## src/rtl/dmem_arbiter.sv

```systemverilog
// Round-robin arbiter that lets two requesters share a single-port data memory.
// Each access takes three cycles: IDLE (arbitrate and latch), ACCESS (memory strobe), RESP (completion).
module dmem_arbiter #(
  parameter int WIDTH = 32,
  parameter int DEPTH = 14
) (
  input  logic             clock,
  input  logic             reset_n,
  input  logic             a_req,
  input  logic             a_we,
  input  logic [WIDTH-1:0] a_addr,
  input  logic [WIDTH-1:0] a_wdata,
  output logic             a_gnt,
  output logic             a_rvalid,
  output logic [WIDTH-1:0] a_rdata,
  output logic             a_err,
  input  logic             b_req,
  input  logic             b_we,
  input  logic [WIDTH-1:0] b_addr,
  input  logic [WIDTH-1:0] b_wdata,
  output logic             b_gnt,
  output logic             b_rvalid,
  output logic [WIDTH-1:0] b_rdata,
  output logic             b_err,
  output logic [WIDTH-1:0] mem_addr,
  output logic [WIDTH-1:0] mem_wd,
  output logic             mem_read,
  output logic             mem_write,
  input  logic [WIDTH-1:0] mem_rd
);

  typedef enum logic [1:0] {IDLE, ACCESS, RESP} state_t;

  state_t           state_reg, state_next;
  logic             last_b_reg;
  logic             sel_b_reg;
  logic             we_reg;
  logic [WIDTH-1:0] addr_reg;
  logic [WIDTH-1:0] wdata_reg;
  logic [WIDTH-1:0] a_rdata_reg;
  logic [WIDTH-1:0] b_rdata_reg;
  logic             win_b;
  logic             in_range;
  logic [WIDTH-1:0] rd_value;

  // B wins when it is alone, or when both ask and A was served last.
  assign win_b    = b_req & (~a_req | ~last_b_reg);
  assign in_range = addr_reg < WIDTH'(DEPTH);
  assign rd_value = (in_range && !we_reg) ? mem_rd : '0;

  always_ff @(posedge clock or negedge reset_n) begin
    if (!reset_n) begin
      state_reg <= IDLE;
    end else begin
      state_reg <= state_next;
    end
  end

  always_ff @(posedge clock or negedge reset_n) begin
    if (!reset_n) begin
      last_b_reg <= 1'b1;
      sel_b_reg  <= 1'b0;
      we_reg     <= 1'b0;
      addr_reg   <= '0;
      wdata_reg  <= '0;
    end else if (state_reg == IDLE && (a_req || b_req)) begin
      last_b_reg <= win_b;
      sel_b_reg  <= win_b;
      we_reg     <= win_b ? b_we    : a_we;
      addr_reg   <= win_b ? b_addr  : a_addr;
      wdata_reg  <= win_b ? b_wdata : a_wdata;
    end
  end

  // Read data is captured from the combinational memory port as ACCESS ends.
  always_ff @(posedge clock or negedge reset_n) begin
    if (!reset_n) begin
      a_rdata_reg <= '0;
      b_rdata_reg <= '0;
    end else if (state_reg == ACCESS) begin
      if (sel_b_reg) begin
        b_rdata_reg <= rd_value;
      end else begin
        a_rdata_reg <= rd_value;
      end
    end
  end

  always_comb begin
    state_next = state_reg;
    a_gnt      = 1'b0;
    b_gnt      = 1'b0;
    a_rvalid   = 1'b0;
    b_rvalid   = 1'b0;
    a_err      = 1'b0;
    b_err      = 1'b0;
    mem_addr   = '0;
    mem_wd     = '0;
    mem_read   = 1'b0;
    mem_write  = 1'b0;
    case (state_reg)
      IDLE: begin
        if (a_req || b_req) begin
          state_next = ACCESS;
        end
      end
      ACCESS: begin
        state_next = RESP;
        a_gnt      = ~sel_b_reg;
        b_gnt      = sel_b_reg;
        if (in_range) begin
          mem_addr  = addr_reg;
          mem_read  = ~we_reg;
          mem_write = we_reg;
          mem_wd    = we_reg ? wdata_reg : '0;
        end
      end
      RESP: begin
        state_next = IDLE;
        a_rvalid   = ~sel_b_reg;
        b_rvalid   = sel_b_reg;
        a_err      = ~sel_b_reg & ~in_range;
        b_err      = sel_b_reg & ~in_range;
      end
      default: begin
        state_next = IDLE;
      end
    endcase
  end

  assign a_rdata = a_rdata_reg;
  assign b_rdata = b_rdata_reg;

endmodule

```

## config.mk

```make
export PLATFORM = ihp-sg13g2
export DESIGN_NAME = dmem_arbiter
export DESIGN_NICKNAME = d
export VERILOG_FILES = /design/src/rtl/dmem_arbiter.sv
export SDC_FILE = /design/constraint.sdc
export NUM_CORES = 1
export LEC_CHECK = 0
export ABC_AREA = 1
export BUFFER_PORTS_ARGS = -buffer_cell sg13g2_buf_2
export CAP_MARGIN = 20
export CELL_PAD_IN_SITES_DETAIL_PLACEMENT = 1
export CELL_PAD_IN_SITES_GLOBAL_PLACEMENT = 1
export CORE_ASPECT_RATIO = 0.7
export CORE_UTILIZATION = 41
export CTS_BUF_LIST = sg13g2_buf_4 sg13g2_buf_8
export CTS_CLUSTER_SIZE = 4
export DETAILED_ROUTE_END_ITERATION = 10
export PLACE_DENSITY = 0.95
export SLEW_MARGIN = 5
export SYNTH_ARGS = -nofsm -noshare
export SYNTH_HDL_FRONTEND = slang
export SYNTH_SLANG_ARGS = --single-unit
```

## constraint.sdc

```tcl
create_clock -name clock -period 1.7 [get_ports clock]
set_input_delay 0.34 -clock clock [delete_from_list [all_inputs] [get_ports clock]]
set_output_delay 0.34 -clock clock [all_outputs]
set_load 0.01 [all_outputs]
```

==> results.toml, run 1 <==
[status]
result_of_the_run = "complete, but fails checks"
violations = "fanout limit"

[worst_setup_path]
critPathLaunchType = "flip-flop"
cp_cell_sequence = "nor2_1 -> nand2_1 -> nor2_2 -> nand2_2 -> nor2_2 -> nand3_1 -> buf_4 -> buf_16 -> buf_16 -> nor2b_2 -> buf_2"
crit_family = "simple AND/OR/NAND/NOR gates"
critical_path.max_stage_delay_ns = 0.18
crit_fanout = 8
slowest_stage = "sg13g2_dfrbpq_1"
path_class = "reg2out"
endpoint_kind = "output port"
arrival_ns = 1.34
worst-path-buf-inv = 4
required_ns = 1.36

[logic_synthesis]
netlist-cell-type-count = 23
mean_cell_area_of_the_mapped_netlist_sq_um = 15.99
ys_seq_area_share_pct = 54.91
synthesized_area_sq_um = 11870
dominant_combinational_cell_family_by_area_after_synthesis = "simple AND/OR/NAND/NOR gates"
synth-compound-area-share_pct = 3.557
synth_seq_cells = 133
yosys_warn_count = 1
synth_top_cells_by_count = "sg13g2_nand2_1 (275), sg13g2_dfrbpq_1 (133), sg13g2_nand4_1 (64)"
yosys.area_share.simple_pct = 32.36
synth_ff_type = "sg13g2_dfrbpq_1"
synth-xor-area-share_pct = 0
yosysTopAreaCell = "sg13g2_dfrbpq_1"
synth_top_cells_by_area = "sg13g2_dfrbpq_1 (55%), sg13g2_nand2_1 (17%), sg13g2_nand4_1 (5.9%)"
synth.most_common_cell = "sg13g2_nand2_1"
synthCells = 742
synth.mux.area_fraction_pct = 0
synth.top_cell.area_share_pct = 54.91

[clocking]
cts_made_buffers = 49
cts.path.max_buffers = 3
cts_tree = "done"
clkLatencyLatePin_ns = 0.30
path_clk_slew_ns = 0.03
tritoncts_num_sinks = 133
cts.root.buffer_cell = "sg13g2_buf_8"
cts_max_level = 5

[finish]
num_antenna_cells = 0
fill_cells = 1982
flow.area_growth_from_synthesis_pct = 34.57
finish.net_count = 1296
layout.core_utilization_pct = 56.23
fin_cells = 1133
drive_gt1_share_pct = 36.01

[die]
fp-row-count = 37
die_w_um = 238.3
coreArea_sq_um = 28400
design.portCount = 302
die_h_um = 177.3
nWellTaps = 0
initial_core_util_pct = 41.79
die-area_sq_um = 42270

[routing]
drt_first_iter_violations = 295
post-route-drc-count = 0
detail_route.wirelength_um = 36890
vias = 6498
antenna_left = 0
routed_wire_length_per_instance_um = 32.56
drt_pass1_iterations = 4
via_per_inst = 5.735

[placed_design]
gpl.final_weighted_congestion = 0.5609
dp_hpwl_um = 28720
buffer_ports.inserted = 273
dp_cells = 1071

[timing]
finalHoldWorstSlack_ns = 0.2185
worstMarginPinSlew_ns = 0.2821
timing.max_slew.rel_slack_pct = 88.75
drv_fanout = 1
min_period_ns = 1.678
timing.setup.tns_ns = 0
slew_viol_final = 0
unrepaired_setup_endpoints_after_global_routing = "yes"
setup_viol = 0
hold_violations = 0
clock_skew_ns = 0.006259
finalCritPeriodShare_pct = 98.72
fmax_ghz = 0.5958

[global_routing]
grt_use_total_pct = 11.30
global_route_wire_length_before_repair_um = 54320
grt-ovfl-total = 0
antenna_found_initial = 0
grt_pass1_vias = 7093
largest_net_degree_at_the_start_of_global_routing = 17

[pwr]
vdd_ir_drop_max_uv = 13490
p_per_area_nw_per_um2 = 773.9
leakagePower_nw = 761.3

[hold_path]
hold_path.class = "in2reg"

[job]
max_cap_viol_count = 0
==> routing by layer <==
layer	global-route usage, %	wire length (um)	up-vias
Metal1	-	-	3267
Metal2	29.25	20550	3103
Metal3	17.40	15590	128
Metal4	0	746	0
Metal5	0	0	-
==> path summary, 6_finish.rpt <==
| check | cells after the start | from | slack (ns) | end |
|---|---|---|---|---|
| max | 11 | addr_reg[22] | 0.02 | mem_wd[27] |
| min | 3 | a_wdata[2] | 0.22 | wdata_reg[2] |
| max reg2reg | 11 | addr_reg[22] | 0.21 | b_rdata[26] |
| min reg2reg | 2 | b_rdata[10] | 0.29 | b_rdata[10] |
| max in group asynchronous | 3 | reset_n | 0.92 | addr_reg[1] |
| min in group asynchronous | 1 | reset_n | 0.29 | wdata_reg[14] |
==> report_power, final <==
group | internal [W] | switching [W] | total [W]
logic | 0.00126 | 0.00170 | 0.00296
registers | 0.00579 | 0.000417 | 0.00620
clock network | 0.00211 | 0.00108 | 0.00319
total | 0.00916 | 0.00320 | 0.0124
==> cell usage in the layout (no fill, tap or decap), types with 21 or more instances in the layout <==
cell	count
sg13g2_buf_1	99
sg13g2_buf_2	281
sg13g2_nand2_1	270
sg13g2_inv_1	30
sg13g2_nor2b_2	29
sg13g2_dfrbpq_1	127
sg13g2_nand3_1	47
sg13g2_o21ai_1	21
sg13g2_nand4_1	64
sg13g2_tielo	28
sg13g2_buf_8	51
==> logic make-up after synthesis <==
group | after synthesis
AO/OA/AOI/OAI | 42
buffers and inverters | 112
flip-flops | 133
other | 1
AND/OR/NAND/NOR | 454
==> final cells by class <==
type                       instances  area [sq um]  share of cell area, %
clock inverter                     5         27.22                 0.1704
tie                               28         203.2                  1.273
timing repair buffer             392          3553                  22.25
inverter                          30         176.0                  1.102
clock buffer                      49          1156                  7.238
multi-input combinational        496          4327                  27.10
sequential                       133          6526                  40.87
==> timing repair <==
action / 4_1_cts / 5_1_grt
pin swaps: 5 / 12
resized for setup: 21 / 18
endpoints found under the hold margin: 0 / 0
setup endpoints to repair: 29 / 46
setup buffers: 2 / 6
hold buffers: 0 / 0
==> worst register-to-register path, stage delays in order, from the launching register on <==
cell and delay, ns:
sg13g2_dfrbpq_1 0.18, sg13g2_nor2_1 0.06, sg13g2_nand2_1 0.08, sg13g2_nor2_2 0.08
sg13g2_nand2_2 0.07, sg13g2_nor2_2 0.07, sg13g2_buf_2 0.14, sg13g2_buf_2 0.14
sg13g2_buf_1 0.17, sg13g2_buf_1 0.18, sg13g2_nand4_1 0.14, sg13g2_nand2_1 0.06
==> through the flow <==
stage	area [sq um]	total power (W)	setup WS [ns]
6_report	15970	0.01236	0.02170
5_1_grt	15970	0.01292	-0.1115
4_1_cts	15800	0.01232	-0.006746
3_5_place_dp	14520	0.009021	-0.05807
3_3_place_gp	14520	0.008860	0.05472
2_1_floorplan	12060	0.007949	0.4869
(Power assumes the default switching activity.)
==> inputs of run 2 (changes only) <==
RECOVER_POWER = 25   (was not set)
==> results.toml, run 2 (synthesized netlist as in run 1, its figures left out) <==
[status]
result_of_the_run = "complete, but fails checks"
violations = "fanout limit"

[die]
die-area_sq_um = 42270
die_w_um = 238.3
design.portCount = 302
initial_core_util_pct = 41.79
die_h_um = 177.3
coreArea_sq_um = 28400
nWellTaps = 0
fp-row-count = 37

[worst_setup_path]
endpoint_kind = "output port"
critical_path.max_stage_delay_ns = 0.18
path_class = "reg2out"
required_ns = 1.36
slowest_stage = "sg13g2_dfrbpq_1"
cp_cell_sequence = "nor2_1 -> nand2_1 -> nor2_2 -> nand2_2 -> nor2_2 -> nand3_1 -> buf_4 -> buf_16 -> buf_16 -> nor2b_2 -> buf_2"
arrival_ns = 1.34
crit_fanout = 8
critPathLaunchType = "flip-flop"

[global_routing]
grt-ovfl-total = 0
grt_pass1_vias = 7093
global_route_wire_length_before_repair_um = 54320
largest_net_degree_at_the_start_of_global_routing = 17
grt_use_total_pct = 11.30
antenna_found_initial = 0

[timing]
hold_violations = 0
unrepaired_setup_endpoints_after_global_routing = "yes"
timing.max_slew.rel_slack_pct = 88.71
worstMarginPinSlew_ns = 0.2830
slew_viol_final = 0
clock_skew_ns = 0.006782
finalHoldWorstSlack_ns = 0.2175
finalCritPeriodShare_pct = 98.84
fmax_ghz = 0.5951
setup_viol = 0
timing.setup.tns_ns = 0
min_period_ns = 1.680
drv_fanout = 1

[pwr]
leakagePower_nw = 761.3
vdd_ir_drop_max_uv = 13320
p_per_area_nw_per_um2 = 773.7
finalPower_w = 0.01235

[clocking]
cts_tree = "done"
path_clk_slew_ns = 0.03
clkLatencyLatePin_ns = 0.30
cts.path.max_buffers = 3
cts_max_level = 5
hold_buffers = 0
cts_made_buffers = 49
tritoncts_num_sinks = 133
cts.root.buffer_cell = "sg13g2_buf_8"

[finish]
drive_gt1_share_pct = 35.57
finish.net_count = 1296
flow.area_growth_from_synthesis_pct = 34.50
layout.cells.most_common_list = "sg13g2_buf_2 (276), sg13g2_nand2_1 (270), sg13g2_dfrbpq_1 (127), sg13g2_buf_1 (104), sg13g2_nand4_1 (64)"
fin_cells = 1133
postLayoutCellArea_sq_um = 15960
fill_cells = 1984
num_antenna_cells = 0
mostFrequentLayoutCell = "sg13g2_buf_2"

[placed_design]
dp_cells = 1071
buffer_ports.inserted = 273
gpl.final_weighted_congestion = 0.5609
dp_hpwl_um = 28720
postPlaceCellArea_sq_um = 14520

[routing]
wirelength_metal2_um = 20270
vias = 6511
antenna_left = 0
drt_pass1_iterations = 5
metal3_length_um = 15580
detail_route.wirelength_um = 36810
detailroute.wirelength.metal4_um = 950
routed_wire_length_per_instance_um = 32.49
via_per_inst = 5.747
drt_first_iter_violations = 289
post-route-drc-count = 0

[job]
max_cap_viol_count = 0

[hold_path]
hold_path.class = "in2reg"
-- run 2: critical path: cells and delay by family (launching register included) --
| kind | cells | cell delay [ns] |
|---|---|---|
| buf+inv | 4 | 0.37 |
| flops | 1 | 0.18 |
| simple gates | 7 | 0.49 |
-- run 2: timing repair --
item | CTS | global route
setup endpoints to repair | 29 | 46
setup buffers | 2 | 6
pin swaps | 5 | 12
gates resized for setup | 21 | 18
-- run 2: layer usage --
layer	share of wire (%)	GRT usage [%]
Metal2	55	29.25
Metal3	42	17.40
Metal4	2.6	0
Metal5	0.0082	0
-- run 2: per-stage QoR --
stage | utilization, % | worst slack (ns)
after global placement | 51.11 | 0.05472
final | 56.20 | 0.01964
after detailed placement | 51.11 | -0.05807
after global routing | 56.20 | -0.1115
after floorplan | - | 0.4869
after CTS | 55.63 | -0.006746
-- run 2: path summary, 6_finish.rpt --
| check | cells after the start | slack, ns | from | to |
|---|---|---|---|---|
| worst max-delay path | 11 | 0.02 | addr_reg[22] | mem_wd[27] |
| worst min-delay path | 3 | 0.22 | a_wdata[2] | wdata_reg[2] |
| worst max register to register | 11 | 0.22 | addr_reg[22] | b_rdata[26] |
| worst min register to register | 2 | 0.29 | b_rdata[10] | b_rdata[10] |
| max in group asynchronous | 3 | 0.75 | reset_n | addr_reg[1] |
| min in group asynchronous | 1 | 0.38 | reset_n | wdata_reg[14] |
-- run 2: final cells by class --
cell class,instances,area [sq um],area share [%]
multi-input cells,496,4327,27.11
flip-flops and latches,133,6526,40.89
clock buffers,49,1156,7.242
clock inverters,5,27.22,0.1705
tie cells,28,203.2,1.273
inverters,30,176.0,1.103
repair buffers,392,3544,22.20
-- run 2: power breakdown --
part	switching [W]	internal, W
logic	0.00170	0.00126
registers	0.000416	0.00579
clock network	0.00108	0.00211
==> inputs of run 3 (changes only) <==
CELL_PAD_IN_SITES_DETAIL_PLACEMENT = not set   (was 1)
CELL_PAD_IN_SITES_GLOBAL_PLACEMENT = not set   (was 1)
CORE_UTILIZATION = 54   (was 41)
==> results.toml, run 3 (synthesized netlist as in run 1, its figures left out) <==
[global_routing]
antenna_found_initial = 0
grt_pass1_vias = 6783
largest_net_degree_at_the_start_of_global_routing = 17
global_route_wire_length_before_repair_um = 48900
grt_use_total_pct = 12.54
grt-ovfl-total = 0

[routing]
vias = 6535
drt_first_iter_violations = 442
antenna_left = 0
detail_route.wirelength_um = 32500
post-route-drc-count = 0
detailroute.wirelength.metal4_um = 968
metal3_length_um = 14920
routed_wire_length_per_instance_um = 28.58
via_per_inst = 5.748
drt_pass1_iterations = 4
wirelength_metal2_um = 16570

[clocking]
clkLatencyLatePin_ns = 0.30
path_clk_slew_ns = 0.03
cts_tree = "done"
cts_made_buffers = 49
cts.path.max_buffers = 3
cts_max_level = 5
cts.root.buffer_cell = "sg13g2_buf_8"
tritoncts_num_sinks = 133

[finish]
fill_cells = 925
flow.area_growth_from_synthesis_pct = 34.57
num_antenna_cells = 0
drive_gt1_share_pct = 35.97
mostFrequentLayoutCell = "sg13g2_buf_2"
layout.cells.most_common_list = "sg13g2_buf_2 (277), sg13g2_nand2_1 (270), sg13g2_dfrbpq_1 (121), sg13g2_buf_1 (112), sg13g2_nand4_1 (64)"
finish.net_count = 1300
fin_cells = 1137

[timing]
unrepaired_setup_endpoints_after_global_routing = "yes"
timing.max_slew.rel_slack_pct = 85.41
worstMarginPinSlew_ns = 0.3658
fmax_ghz = 0.5926
setup_viol = 0
min_period_ns = 1.687
finalCritPeriodShare_pct = 99.26
timing.setup.tns_ns = 0
drv_fanout = 1
hold_violations = 0
clock_skew_ns = 0.007704
slew_viol_final = 0

[die]
coreArea_sq_um = 21370
nWellTaps = 0
design.portCount = 302
die_h_um = 159.0
die_w_um = 212.2
die-area_sq_um = 33740
fp-row-count = 32
initial_core_util_pct = 55.54

[worst_setup_path]
arrival_ns = 1.35
reg2reg_from = "addr_reg[22]"
crit_fanout = 7
cp_cell_sequence = "nor2_2 -> nand2_2 -> nor2_2 -> nand2_2 -> nor2_2 -> nand3_1 -> buf_8 -> buf_8 -> nor2b_1 -> buf_2"
critical_path.max_stage_delay_ns = 0.19
required_ns = 1.36
worstReg2RegEnd = "b_rdata[4]"
critPathLaunchType = "flip-flop"
critPathMostFrequentCell = "sg13g2_nor2_2"
worst-r2r-setup-slack_ns = 0.11
slowest_stage = "sg13g2_dfrbpq_2"
timing.reg2reg.worst_path_depth = 12
path_class = "reg2out"
worst-path-buf-inv = 3
endpoint_kind = "output port"
crit_family = "simple AND/OR/NAND/NOR gates"

[hold_path]
hold_path.class = "in2reg"
hold_depth = 3
holdPathEnd = "addr_reg[24]"
min-delay-start = "a_addr[24]"

[status]
violations = "fanout limit"
result_of_the_run = "complete, but fails checks"

[placed_design]
buffer_ports.inserted = 273
gpl.final_weighted_congestion = 0.5902
dp_hpwl_um = 25620
dp_cells = 1075

[pwr]
p_per_area_nw_per_um2 = 765.4
leakagePower_nw = 468.3
vdd_ir_drop_max_uv = 11210

[job]
max_cap_viol_count = 0
==> run 3: routing by layer <==
layer	part of all wire (%)	track usage, %	vias up
Metal5	0.11	0	-
Metal4	3.0	0.1431	6
Metal3	46	20.83	183
Metal2	51	30.10	3064
Metal1	-	-	3282
==> run 3: area by class of cell <==
class / count / area, sq um / area share [%]
tie: 28 / 203.2 / 1.273
clock buffer: 49 / 1156 / 7.238
sequential: 133 / 6537 / 40.94
clock inverter: 5 / 27.22 / 0.1704
inverter: 30 / 181.4 / 1.136
timing repair buffer: 396 / 3525 / 22.08
multi-input combinational: 496 / 4338 / 27.17
==> run 3: worst max-delay path by stage <==
stage	startpoint	to	slack, ns	depth (start not counted)
finish	addr_reg[22]	mem_wd[1]	0.01	10
global route	addr_reg[28]	mem_wd[19]	-0.07	10
CTS	addr_reg[22]	mem_wd[1]	-0.01	10
detailed placement	addr_reg[31]	mem_wd[6]	0.16	10
global placement	addr_reg[16]	mem_wd[27]	0.24	10
floorplan	addr_reg[16]	mem_wd[10]	0.49	10
==> run 3: what timing repair did <==
item                                    in CTS  in global routing
setup buffers                                6                  3
resized for setup                           24                 29
endpoints found under the setup margin      34                 40
hold buffers                                 0                  0
pin swaps                                    8                 11
==> run 3: tightest hold or removal path, cell delays in order <==
cell            delay [ns]
sg13g2_buf_2          0.06
sg13g2_inv_1          0.03
sg13g2_o21ai_1        0.05
==> run 3: through the flow <==
step                hold slack [ns]  worst slack, ns  total power [W]  cell area [sq um]  util [%]
floorplan                    0.2892           0.4869         0.007949              12060         -
global placement             0.2804           0.2363         0.008789              14490     67.82
detailed placement           0.2827           0.1601         0.008907              14490     67.82
CTS                          0.2032         -0.01281          0.01214              15800     73.95
global route                 0.1883         -0.06772          0.01279              15970     74.74
finish                       0.2172          0.01255          0.01222              15970     74.74
==> run 3: where the power goes <==
group | total, W | internal, W | switching (W)
logic | 0.00287 | 0.00124 | 0.00163
registers | 0.00621 | 0.00580 | 0.000414
clock network | 0.00314 | 0.00211 | 0.00103
